File: config.mk
export PLATFORM = asap7
export DESIGN_NAME = crf_axil_master
export DESIGN_NICKNAME = d
export VERILOG_FILES = /design/src/rtl/crf_axil_pkg.sv /design/src/rtl/crf_axil_master.sv
export SDC_FILE = /design/constraint.sdc
export NUM_CORES = 1
export LEC_CHECK = 0
export CORE_MARGIN = 1
export CORE_UTILIZATION = 25
export CORNER = TC
export CTS_CLUSTER_SIZE = 16
export DETAILED_ROUTE_END_ITERATION = 8
export DONT_BUFFER_PORTS = 1
export PLACE_DENSITY = 0.49
export SETUP_SLACK_MARGIN = 10.0
export SKIP_CTS_REPAIR_TIMING = 1
export SYNTH_ARGS = -nofsm -noshare
export SYNTH_HDL_FRONTEND = slang
export SYNTH_SLANG_ARGS = --single-unit
File: constraint.sdc
# times in ps, capacitances in fF
create_clock -name clk -period 480 [get_ports clk]
set_clock_uncertainty 15 [all_clocks]
set_input_delay 24 -clock clk [delete_from_list [all_inputs] [get_ports clk]]
set_output_delay 24 -clock clk [all_outputs]
set_load 2 [all_outputs]
File: src/rtl/crf_axil_pkg.sv
// Shared definitions for the CRF configuration path: master FSM states,
// AXI response codes and the CRF register map.
package crf_axil_pkg;

  typedef enum logic [2:0] {
    ST_IDLE,
    ST_WR,
    ST_WR_RESP,
    ST_RD_ADDR,
    ST_RD_DATA,
    ST_RESP
  } crf_state_e;

  localparam logic [1:0] AXI_OKAY   = 2'b00;
  localparam logic [1:0] AXI_EXOKAY = 2'b01;
  localparam logic [1:0] AXI_SLVERR = 2'b10;
  localparam logic [1:0] AXI_DECERR = 2'b11;

  // CRF register byte addresses
  localparam logic [31:0] CRF_UPSTR   = 32'h0000_0000;
  localparam logic [31:0] CRF_CTRL    = 32'h0000_0004;
  localparam logic [31:0] CRF_STATUS  = 32'h0000_0008;
  localparam logic [31:0] CRF_VERSION = 32'h0000_000C;

endpackage

File: src/rtl/crf_axil_master.sv
// Single-outstanding command/response to AXI4-Lite master bridge for the CRF,
// with a saturating latency timer that flags (but never aborts) slow slaves.
module crf_axil_master
  import crf_axil_pkg::*;
#(
  parameter int AXI_DATA_WIDTH = 32,
  parameter int AXI_ADDR_WIDTH = 32,
  parameter int TIMEOUT_CYCLES = 1024
) (
  input  logic                        clk,
  input  logic                        rst,
  input  logic                        cmd_valid,
  output logic                        cmd_ready,
  input  logic                        cmd_write,
  input  logic [AXI_ADDR_WIDTH-1:0]   cmd_addr,
  input  logic [AXI_DATA_WIDTH-1:0]   cmd_wdata,
  input  logic [AXI_DATA_WIDTH/8-1:0] cmd_wstrb,
  output logic                        rsp_valid,
  input  logic                        rsp_ready,
  output logic [AXI_DATA_WIDTH-1:0]   rsp_rdata,
  output logic [1:0]                  rsp_resp,
  output logic                        rsp_timeout,
  output logic                        busy,
  output logic                        m_axi_awvalid,
  input  logic                        m_axi_awready,
  output logic [AXI_ADDR_WIDTH-1:0]   m_axi_awaddr,
  output logic [2:0]                  m_axi_awprot,
  output logic                        m_axi_wvalid,
  input  logic                        m_axi_wready,
  output logic [AXI_DATA_WIDTH-1:0]   m_axi_wdata,
  output logic [AXI_DATA_WIDTH/8-1:0] m_axi_wstrb,
  input  logic                        m_axi_bvalid,
  output logic                        m_axi_bready,
  input  logic [1:0]                  m_axi_bresp,
  output logic                        m_axi_arvalid,
  input  logic                        m_axi_arready,
  output logic [AXI_ADDR_WIDTH-1:0]   m_axi_araddr,
  output logic [2:0]                  m_axi_arprot,
  input  logic                        m_axi_rvalid,
  output logic                        m_axi_rready,
  input  logic [AXI_DATA_WIDTH-1:0]   m_axi_rdata,
  input  logic [1:0]                  m_axi_rresp
);

  localparam int TW = $clog2(TIMEOUT_CYCLES + 1);
  localparam logic [TW-1:0] TMO = TW'(TIMEOUT_CYCLES);

  crf_state_e state_q, state_d;

  logic [AXI_ADDR_WIDTH-1:0]   addr_q;
  logic [AXI_DATA_WIDTH-1:0]   wdata_q;
  logic [AXI_DATA_WIDTH/8-1:0] wstrb_q;
  logic [AXI_DATA_WIDTH-1:0]   rdata_q;
  logic [1:0]                  resp_q;
  logic                        aw_pend, w_pend;
  logic [TW-1:0]               timer_q;
  logic                        to_q;
  logic                        timing;

  assign timing = (state_q == ST_WR) || (state_q == ST_WR_RESP) ||
                  (state_q == ST_RD_ADDR) || (state_q == ST_RD_DATA);

  // Every handshake output is a state decode, so async reset clears them at once.
  assign cmd_ready     = (state_q == ST_IDLE);
  assign busy          = (state_q != ST_IDLE);
  assign m_axi_awvalid = (state_q == ST_WR) && aw_pend;
  assign m_axi_wvalid  = (state_q == ST_WR) && w_pend;
  assign m_axi_bready  = (state_q == ST_WR_RESP);
  assign m_axi_arvalid = (state_q == ST_RD_ADDR);
  assign m_axi_rready  = (state_q == ST_RD_DATA);
  assign rsp_valid     = (state_q == ST_RESP);
  assign rsp_timeout   = (state_q == ST_RESP) && to_q;

  assign m_axi_awaddr = addr_q;
  assign m_axi_araddr = addr_q;
  assign m_axi_wdata  = wdata_q;
  assign m_axi_wstrb  = wstrb_q;
  assign m_axi_awprot = 3'b000;
  assign m_axi_arprot = 3'b000;
  assign rsp_rdata    = rdata_q;
  assign rsp_resp     = resp_q;

  always_comb begin
    state_d = state_q;
    case (state_q)
      ST_IDLE:    if (cmd_valid) state_d = cmd_write ? ST_WR : ST_RD_ADDR;
      ST_WR:      if ((!aw_pend || m_axi_awready) && (!w_pend || m_axi_wready))
                    state_d = ST_WR_RESP;
      ST_WR_RESP: if (m_axi_bvalid) state_d = ST_RESP;
      ST_RD_ADDR: if (m_axi_arready) state_d = ST_RD_DATA;
      ST_RD_DATA: if (m_axi_rvalid) state_d = ST_RESP;
      ST_RESP:    if (rsp_ready) state_d = ST_IDLE;
      default:    state_d = ST_IDLE;
    endcase
  end

  always_ff @(posedge clk or posedge rst) begin
    if (rst) begin
      state_q <= ST_IDLE;
      addr_q  <= '0;
      wdata_q <= '0;
      wstrb_q <= '0;
      rdata_q <= '0;
      resp_q  <= '0;
      aw_pend <= 1'b0;
      w_pend  <= 1'b0;
      timer_q <= '0;
      to_q    <= 1'b0;
    end else begin
      state_q <= state_d;
      case (state_q)
        ST_IDLE: if (cmd_valid) begin
          addr_q  <= cmd_addr;
          wdata_q <= cmd_wdata;
          wstrb_q <= cmd_wstrb;
          aw_pend <= cmd_write;
          w_pend  <= cmd_write;
          timer_q <= '0;
          to_q    <= 1'b0;
        end
        ST_WR: begin
          if (m_axi_awready) aw_pend <= 1'b0;
          if (m_axi_wready)  w_pend  <= 1'b0;
        end
        ST_WR_RESP: if (m_axi_bvalid) begin
          resp_q  <= m_axi_bresp;
          rdata_q <= '0;
        end
        ST_RD_DATA: if (m_axi_rvalid) begin
          resp_q  <= m_axi_rresp;
          rdata_q <= m_axi_rdata;
        end
        default: ;
      endcase
      // Saturating timer; the sticky flag is set on the cycle it hits the limit.
      if (timing && timer_q != TMO) begin
        timer_q <= timer_q + 1'b1;
        if (timer_q == TMO - 1'b1) to_q <= 1'b1;
      end
    end
  end

endmodule

==> reports/results.txt, run 1 <==
Clk buf depth: 2
Routed length per instance: 2.06 um
# IOs: 263
Fin Setup TNS: 0 ps
Clock sink count: 119
Layout Nets: 926
Chip width: 20.0 um
DP Wirelength: 1340 um
Top cells by count, synth: 121 x INVx1, 119 x DFFASRHQNx1, 71 x OA21x2
Initial cell density of the core: 25.4%
Ant diodes: 0
Reg clk slew, reported paths: 16 ps
Clock Latency Late Sink: 85 ps
Max Slew Vio Count: 0
Post-Place Cells: 764
Final min period: 384 ps
Hold_ws: -53.7 ps
Fmax: 2610 MHz
Mapped Cells: 571
Status: complete, but fails checks
Drt pass-1 iters: 4
Drt drc: 0
Failing checks: negative hold slack
Design Area, Final: 104 sq um
Worst slack, placed: 130 ps
Routed WL: 1970 um
Worst Path Arrival: 445 ps
Path type of the worst min-delay path: primary input to register
Vias in the first global route: 4712
GR Layer Usage M3: 8.62%
Via density: 6.18
Final setup margin: 96.5 ps
Core Region: 320 sq um
Synthesized area: 81.4 sq um
Input/output buffers: 0
Netlist cell types: 29
Routability cong.: 0.541
Die Area: 402 sq um
CTS tree: built
Total congestion overflow: 0
DRT antenna net count: 0
Clock buffer count from CTS: 17
Num rows: 66
Data required, critical path: 542 ps
Fraction of registers with async set/reset: 100%
Peak supply drop: 3030 uV
Least-Margin Pin Slew: 155 ps
R2R depth: 7
Sequential cell area fraction in the yosys report: 55.4%
CTS root buf: BUFx4
Routed vias: 5916
Area after DPL: 86.5 sq um
Top cell type's share of synthesized area: 55.4%
Synth Warn #: 1
GR Layer Usage M2: 12.4%
CP Capture Type: register
Iteration-0 DRC Markers: 104
Ys flop type: DFFASRHQNx1
Final setup fails: 0
Non-filler cells, final: 957
Busiest grt layer: M2
Count of max-cap constraint violations: 0
Worst slew margin: 51.4%
Wire length of the first global-routing pass: 2740 um
Dominant cell type by area after synthesis: DFFASRHQNx1
Final Cycle Share: 79.9%
RSZ-0062 raised after global routing: no
Dominant cells by area after synthesis: DFFASRHQNx1 55%, OA21x2 8.9%, OR2x2 7.5%, INVx1 6.5%, BUFx2 5.7%
Count leader, synth: INVx1
GRT Util Overall: 5.63%
H-tree Lvls: 4
Fraction of layout cells with a size suffix above 1: 42.9%
Synth Register Bits: 119
Lkg Pwr: 0.0732 uW
Max FO, Critical Path: 52
Area Growth Syn to Fin: 27.2%
Worst hold stages: 2
Largest net degree at the start of global routing: 72
Crit path kind: register to register
Chip height: 20.0 um
Final Hold Viols: 227
GR M4 Demand/Resource: 4.09%
Synthesized area per cell: 0.143 sq um
Startpoint types: register
Pwr/cell area: 15000 mW/mm^2
cell type report:
type / count / area [sq um]
multi-input combinational: 262 / 26.0
timing repair buffer: 166 / 12.6
fill: 1465 / 217
sequential: 119 / 45.1
tap: 132 / 3.85
inverter: 121 / 5.32
tie: 125 / 5.47
clock inverter: 12 / 1.31
clock buffer: 20 / 3.95
registers in the layout (all words and copies together) (netlist names), 2 cells and up:
register,count
rsp_rdata,32
m_axi_wstrb,4
m_axi_araddr,32
state_q,3
timer_q,11
m_axi_wdata,32
rsp_resp,2
where the power goes:
| group | internal (uW) | switching (uW) | total (uW) |
|---|---|---|---|
| registers | 475 | 54.6 | 529 |
| logic | 318 | 383 | 700 |
| clock network | 183 | 137 | 319 |
per-stage QoR:
step / hold WS, ps / total power, uW / util (%)
floorplan: 16.9 / 1110 / -
CTS: -75.5 / 1450 / 28.6
finish: -53.7 / 1550 / 32.3
detailed placement: 18.1 / 1120 / 27.0
global route: -61.7 / 1610 / 32.3
global placement: 18.2 / 1120 / 27.0
metal layers:
layer	share of wire, %	vias up	wire length [um]
M7	0	-	0
M2	38	3144	742
M1	-	2142	-
M6	0	0	0
M4	13	160	265
M5	7.2	2	142
M3	42	468	821
logic make-up (layout without fill, tap and decap cells):
group / count (synthesis) / in the layout / synth area share, %
buffers and inverters: 188 / 319 / 12.6
xor gates and xnor gates: 2 / 2 / 0.394
and+or+nand+nor: 124 / 124 / 13.5
DFF: 119 / 119 / 55.4
other: 2 / 125 / 0.107
AOI/OAI and AO/OA: 136 / 136 / 18.1
critical path, stage by stage (launching register included):
cell	delay, ps
DFFASRHQNx1	95
AND3x1	59
AND2x2	60
BUFx10	55
AOI211x1	19
BUFx2	23
AO21x1	21
BUFx2	18
path summary, 6_finish.rpt:
check                             start               end  slack (ps)
hold / removal             cmd_addr[13]  m_axi_araddr[13]         -54
setup reg to reg             state_q[2]           aw_pend          96
min in group asynchronous           rst  m_axi_araddr[12]         -48
setup / recovery             state_q[2]           aw_pend          96
hold reg to reg             rsp_resp[0]       rsp_resp[0]          58
max in group asynchronous           rst      rsp_rdata[3]         436
layout by cell type (no fill, tap or decap), drive strengths merged:
master	instances
AO21	18
AOI211	3
AO32	32
OR3	6
OA22	1
AOI22	1
OAI22	1
XNOR2	2
OR4	1
NAND2	11
OA211	1
OA21	71
AO33	1
TIELO	6
AND4	2
AND3	13
INV	132
AND2	9
OAI21	3
NOR2	9
AO22	1
AND5	2
BUF	186
TIEHI	119
AO221	3
OR2	70
CKINVDC	1
OR5	1
DFFASRHQN	119
Power figures use the tool's default switching activity.
==> run 2: changes to the inputs <==
clock period = 380 ps   (was 480 ps; I/O delays follow)
==> reports/results.txt, run 2 (same netlist as run 1, synthesis figures left out) <==
Status: complete, but fails checks (unchanged)
Failing checks: negative hold slack (unchanged)
DP Wirelength: 1340 um (about the same)
Routed WL: 1980 um (was 1970 um)
Routed length per instance: 2.05 um (was 2.06 um)
DRT antenna net count: 0 (unchanged)
Max stage delay on crit path: 86 ps (was 95 ps)
R2R setup slack: 43 ps (was 96 ps)
Fillers: 1502 (was 1465)
Worst Path Arrival: 386 ps (was 445 ps)
Chip width: 20.0 um (unchanged)
RSZ-0062 raised after global routing: no (unchanged)
Startpoint types: register (unchanged)
CTS tree: built (unchanged)
Area Growth Syn to Fin: 28.1% (was 27.2%)
Ant diodes: 0 (unchanged)
Routed wl M4: 237 um (was 265 um)
HP Start: m_axi_rvalid (was cmd_addr[13])
Via density: 6.22 (was 6.18)
CTS root buf: BUFx4 (unchanged)
Worst slew margin: 36.4% (was 51.4%)
Max Slew Vio Count: 0 (unchanged)
Die Area: 402 sq um (unchanged)
CP Capture Type: register (unchanged)
Clk buf depth: 2 (unchanged)
Largest net degree at the start of global routing: 109 (was 72)
Peak supply drop: 3930 uV (was 3030 uV)
Input/output buffers: 0 (unchanged)
Fmax: 2960 MHz (was 2610 MHz)
Vias in the first global route: 4831 (was 4712)
Final Hold Viols: 106 (was 227)
Clock buffer count from CTS: 17 (unchanged)
Chip height: 20.0 um (unchanged)
Num rows: 66 (unchanged)
Worst path slowest cell: DFFASRHQNx1 (unchanged)
Iteration-0 DRC Markers: 180 (was 104)
Max FO, Critical Path: 68 (was 52)
Clock Latency Late Sink: 84 ps (was 85 ps)
Total congestion overflow: 0 (unchanged)
Final setup fails: 0 (unchanged)
Data required, critical path: 429 ps (was 542 ps)
Core Region: 320 sq um (unchanged)
Fin Setup TNS: 0 ps (unchanged)
Design Power: 1920 uW (was 1550 uW)
Final min period: 337 ps (was 384 ps)
Initial cell density of the core: 25.4% (unchanged)
Path type of the worst min-delay path: primary input to register (unchanged)
Reg clk slew, reported paths: 15 ps (was 16 ps)
Hold_ws: -72.2 ps (was -53.7 ps)
WL M2: 762 um (was 742 um)
DR WL M3: 857 um (was 821 um)
Most used cells in the layout excluding fill and tap cells: 163 x BUFx2, 120 x INVx1, 119 x DFFASRHQNx1, 119 x TIEHIx1, 71 x OA21x2 (was 160 x BUFx2, 120 x INVx1, 119 x DFFASRHQNx1, 119 x TIEHIx1, 71 x OA21x2)
RR Startpoint: state_q[2] (unchanged)
Layout Nets: 934 (was 926)
Lkg Pwr: 0.0730 uW (was 0.0732 uW)
Crit path kind: register to register (unchanged)
Count of max-cap constraint violations: 0 (unchanged)
Routability cong.: 0.554 (was 0.541)
CP most frequent cell: BUFx2 (unchanged)
Wire length of the first global-routing pass: 2800 um (was 2740 um)
Util after Layout: 32.6% (was 32.3%)
Final Cycle Share: 88.8% (was 79.9%)
Clock sink count: 119 (unchanged)
Least-Margin Pin Slew: 204 ps (was 155 ps)
Fraction of layout cells with a size suffix above 1: 43.5% (was 42.9%)
Pwr/cell area: 18400 mW/mm^2 (was 15000 mW/mm^2)
GRT Util Overall: 5.69% (was 5.63%)
Crit path from: state_q[2] (unchanged)
Critical Path, Cell by Cell: AND3x1 > NAND2x1 > BUFx6f > OR2x2 > BUFx2 > OA21x2 > BUFx2 (was AND3x1 > AND2x2 > BUFx10 > AOI211x1 > BUFx2 > AO21x1 > BUFx2)
Drt drc: 0 (unchanged)
# IOs: 263 (unchanged)
Drt pass-1 iters: 4 (unchanged)
Most common cell after layout, fill and taps aside: BUFx2 (unchanged)
Routed vias: 6003 (was 5916)
H-tree Lvls: 4 (unchanged)
## run 2: cell count changes in the layout (fill, tap and decap cells not counted), sizes merged
cell / change
BUF: +9
INV: -2
CKINVDC: +1
## run 2: final cells by class
type	instances	area [sq um]	share of cell area, %
Clock buffer	21	3.99	3.83
Sequential cell	119	45.1	43.2
Tap cell	132	3.85	3.69
Tie cell	125	5.47	5.24
Timing Repair Buffer	174	13.1	12.6
Clock inverter	11	1.49	1.43
Inverter	121	5.32	5.10
Multi-Input combinational cell	262	26.0	24.9
## run 2: path summary, 6_finish.rpt
kind | end | cells after the start
setup / recovery | m_axi_araddr[10] | 7
hold / removal | rsp_rdata[18] | 1
setup reg to reg | m_axi_araddr[10] | 7
hold reg to reg | rsp_resp[0] | 2
max in group asynchronous | timer_q[1] | 7
min in group asynchronous | m_axi_araddr[11] | 7
## run 2: stage by stage
| stage | setup WS, ps | instances | cell area [sq um] | hold WS, ps |
|---|---|---|---|---|
| floorplan | 26.9 | 694 | 86.8 | 11.9 |
| global placement | 62.0 | 771 | 87.0 | -6.49 |
| detailed placement | 56.7 | 771 | 87.0 | -6.37 |
| CTS | 38.6 | 803 | 92.5 | -100 |
| global route | 23.4 | 965 | 104 | -77.7 |
| finish | 42.6 | 965 | 104 | -72.2 |
## run 2: layer usage
| layer | up-vias | track usage (%) | part of all wire [%] |
|---|---|---|---|
| M3 | 449 | 8.88 | 43 |
| M2 | 3227 | 12.7 | 38 |
| M4 | 165 | 3.91 | 12 |
| M5 | 4 | 3.18 | 6.3 |
| M1 | 2158 | - | - |
| M6 | 0 | 0 | 0 |
| M7 | - | 0 | 0 |
## run 2: power breakdown
part	switching, uW	internal, uW
logic	485	369
clock network	176	231
registers	59.0	599
## run 2: critical path, delay by kind of cell (launching register included)
family,cells,cell delay (ps)
simple gates,3,103
compound gates,1,20
buf+inv,3,82
flops,1,86
==> run 3: changes to the inputs <==
clock period = 390 ps   (was 380 ps; I/O delays follow)
==> reports/results.txt, run 3 (same netlist as run 1, synthesis figures left out) <==
Status: complete, but fails checks (unchanged)
Failing checks: negative hold slack (unchanged)
Fillers: 1543 (was 1502)
Least-Margin Pin Slew: 130 ps (was 204 ps)
Routability cong.: 0.560 (was 0.554)
Routed length per instance: 2.08 um (was 2.05 um)
Switch share: 36.3% (was 37.5%)
CP Capture Type: register (unchanged)
Sw power: 689 uW (was 720 uW)
Clock buffer count from CTS: 17 (unchanged)
Drt drc: 0 (unchanged)
Reg clk slew, reported paths: 15 ps (about the same)
Max FO, Critical Path: 21 (was 68)
Core Region: 320 sq um (unchanged)
Lkg Pwr: 0.0742 uW (was 0.0730 uW)
WL M2: 755 um (was 762 um)
Fraction of layout cells with a size suffix above 1: 43.3% (was 43.5%)
# IOs: 263 (unchanged)
Drt pass-1 iters: 4 (unchanged)
Fmax: 2970 MHz (was 2960 MHz)
Area after DPL: 86.9 sq um (was 87.0 sq um)
Worst Path Arrival: 386 ps (about the same)
Critical Path, Cell by Cell: AND3x1 > AND2x2 > BUFx3 > OA21x2 > BUFx2 (was AND3x1 > NAND2x1 > BUFx6f > OR2x2 > BUFx2 > OA21x2 > BUFx2)
Iteration-0 DRC Markers: 126 (was 180)
Routed wl M4: 244 um (was 237 um)
Total congestion overflow: 0 (unchanged)
Max stage delay on crit path: 77 ps (was 86 ps)
DR WL M3: 865 um (was 857 um)
Design Area, Final: 104 sq um (about the same)
DP Wirelength: 1340 um (about the same)
Pint: 1210 uW (was 1200 uW)
Max Slew Vio Count: 0 (unchanged)
Chip height: 20.0 um (unchanged)
Path type of the worst min-delay path: primary input to register (unchanged)
Worst Path Buf+Inv: 2 (was 3)
Clock Latency Late Sink: 84 ps (about the same)
Design Power: 1900 uW (was 1920 uW)
DRT antenna net count: 0 (unchanged)
Kind of cell adding the most delay to the critical path: simple AND/OR/NAND/NOR gates (unchanged)
Hold_ws: -70.8 ps (was -72.2 ps)
Gate power share: 44.9% (was 44.5%)
GRT Util Overall: 5.56% (was 5.69%)
Final Cycle Share: 86.2% (was 88.8%)
Chip width: 20.0 um (unchanged)
Num rows: 66 (unchanged)
Worst path slowest cell: DFFASRHQNx1 (unchanged)
Crit path kind: register to register (unchanged)
Fin Setup TNS: 0 ps (unchanged)
Final min period: 336 ps (was 337 ps)
Seq pwr share: 34.0% (was 34.3%)
Ant diodes: 0 (unchanged)
Vias in the first global route: 4696 (was 4831)
Input/output buffers: 0 (unchanged)
Worst slew margin: 59.2% (was 36.4%)
Layout Nets: 933 (was 934)
Startpoint types: register (unchanged)
Clock share of power: 21.0% (was 21.2%)
Via density: 6.22 (about the same)
Wire length of the first global-routing pass: 2750 um (was 2800 um)
CTS root buf: BUFx4 (unchanged)
Routed vias: 5982 (was 6003)
Most used cells in the layout excluding fill and tap cells: 164 x BUFx2, 120 x INVx1, 119 x DFFASRHQNx1, 119 x TIEHIx1, 71 x OA21x2 (was 163 x BUFx2, 120 x INVx1, 119 x DFFASRHQNx1, 119 x TIEHIx1, 71 x OA21x2)
Most common cell after layout, fill and taps aside: BUFx2 (unchanged)
Clk buf depth: 2 (unchanged)
Routed WL: 2000 um (was 1980 um)
Final Hold Viols: 106 (unchanged)
Data required, critical path: 440 ps (was 429 ps)
Final setup fails: 0 (unchanged)
Area Growth Syn to Fin: 27.7% (was 28.1%)
RSZ-0062 raised after global routing: no (unchanged)
Pwr/cell area: 18300 mW/mm^2 (was 18400 mW/mm^2)
Count of max-cap constraint violations: 0 (unchanged)
Peak supply drop: 3260 uV (was 3930 uV)
Largest net degree at the start of global routing: 69 (was 109)
Clock sink count: 119 (unchanged)
Initial cell density of the core: 25.4% (unchanged)
CTS tree: built (unchanged)
H-tree Lvls: 4 (unchanged)
Die Area: 402 sq um (unchanged)
-- run 3: cell types whose count changed in the layout (fill, tap and decap cells not counted), moves of 2 or more --
cell          before  now
CKINVDCx5p33       2    0
BUFx8              2    4
BUFx10            17   19
INVx5              5    1
BUFx3              8    5
-- run 3: path summary, 6_finish.rpt --
check,from,cells past startpoint,to,slack (ps)
min reg2reg,rsp_resp[1],2,rsp_resp[1],58
max in group asynchronous,rst,6,m_axi_wstrb[2],291
min,m_axi_rvalid,1,rsp_rdata[17],-71
max,state_q[1],5,m_axi_wdata[31],54
max reg2reg,state_q[1],5,m_axi_wdata[31],54
min in group asynchronous,rst,6,m_axi_araddr[14],0.6
-- run 3: area by class of cell --
class	count	area, sq um	area share [%]
Tap cell	132	3.85	3.70
Multi-Input combinational cell	262	26.0	25.0
Clock buffer	25	4.65	4.47
Timing Repair Buffer	173	13.2	12.6
Sequential cell	119	45.1	43.4
Tie cell	125	5.47	5.26
Clock inverter	5	0.423	0.407
Inverter	121	5.32	5.12
-- run 3: metrics by stage --
step,util [%],worst slack [ps],instances
floorplan,-,36.4,694
global placement,27.1,68.0,769
detailed placement,27.1,61.0,769
CTS,28.7,47.4,799
global route,32.4,37.4,962
finish,32.4,53.9,962
-- run 3: worst register-to-register path, stage delays in order (launching register included) --
cell,delay [ps]
DFFASRHQNx1,77
AND3x1,51
AND2x2,62
BUFx3,60
OA21x2,34
BUFx2,18
-- run 3: power groups by stage --
stage               clock network [uW]  logic, uW  registers [uW]
global route                       421        898             654
floorplan                            0        717             646
global placement                     0        737             653
detailed placement                   0        737             654
CTS                                410        741             646
finish                             400        853             646
-- run 3: routing by layer --
metal,up-vias,GRT usage [%],share of wire (%)
M7,-,0,0
M6,0,0,0
M5,2,3.19,6.7
M4,166,3.39,12
M3,488,8.71,43
M2,3172,12.7,38
M1,2154,-,-
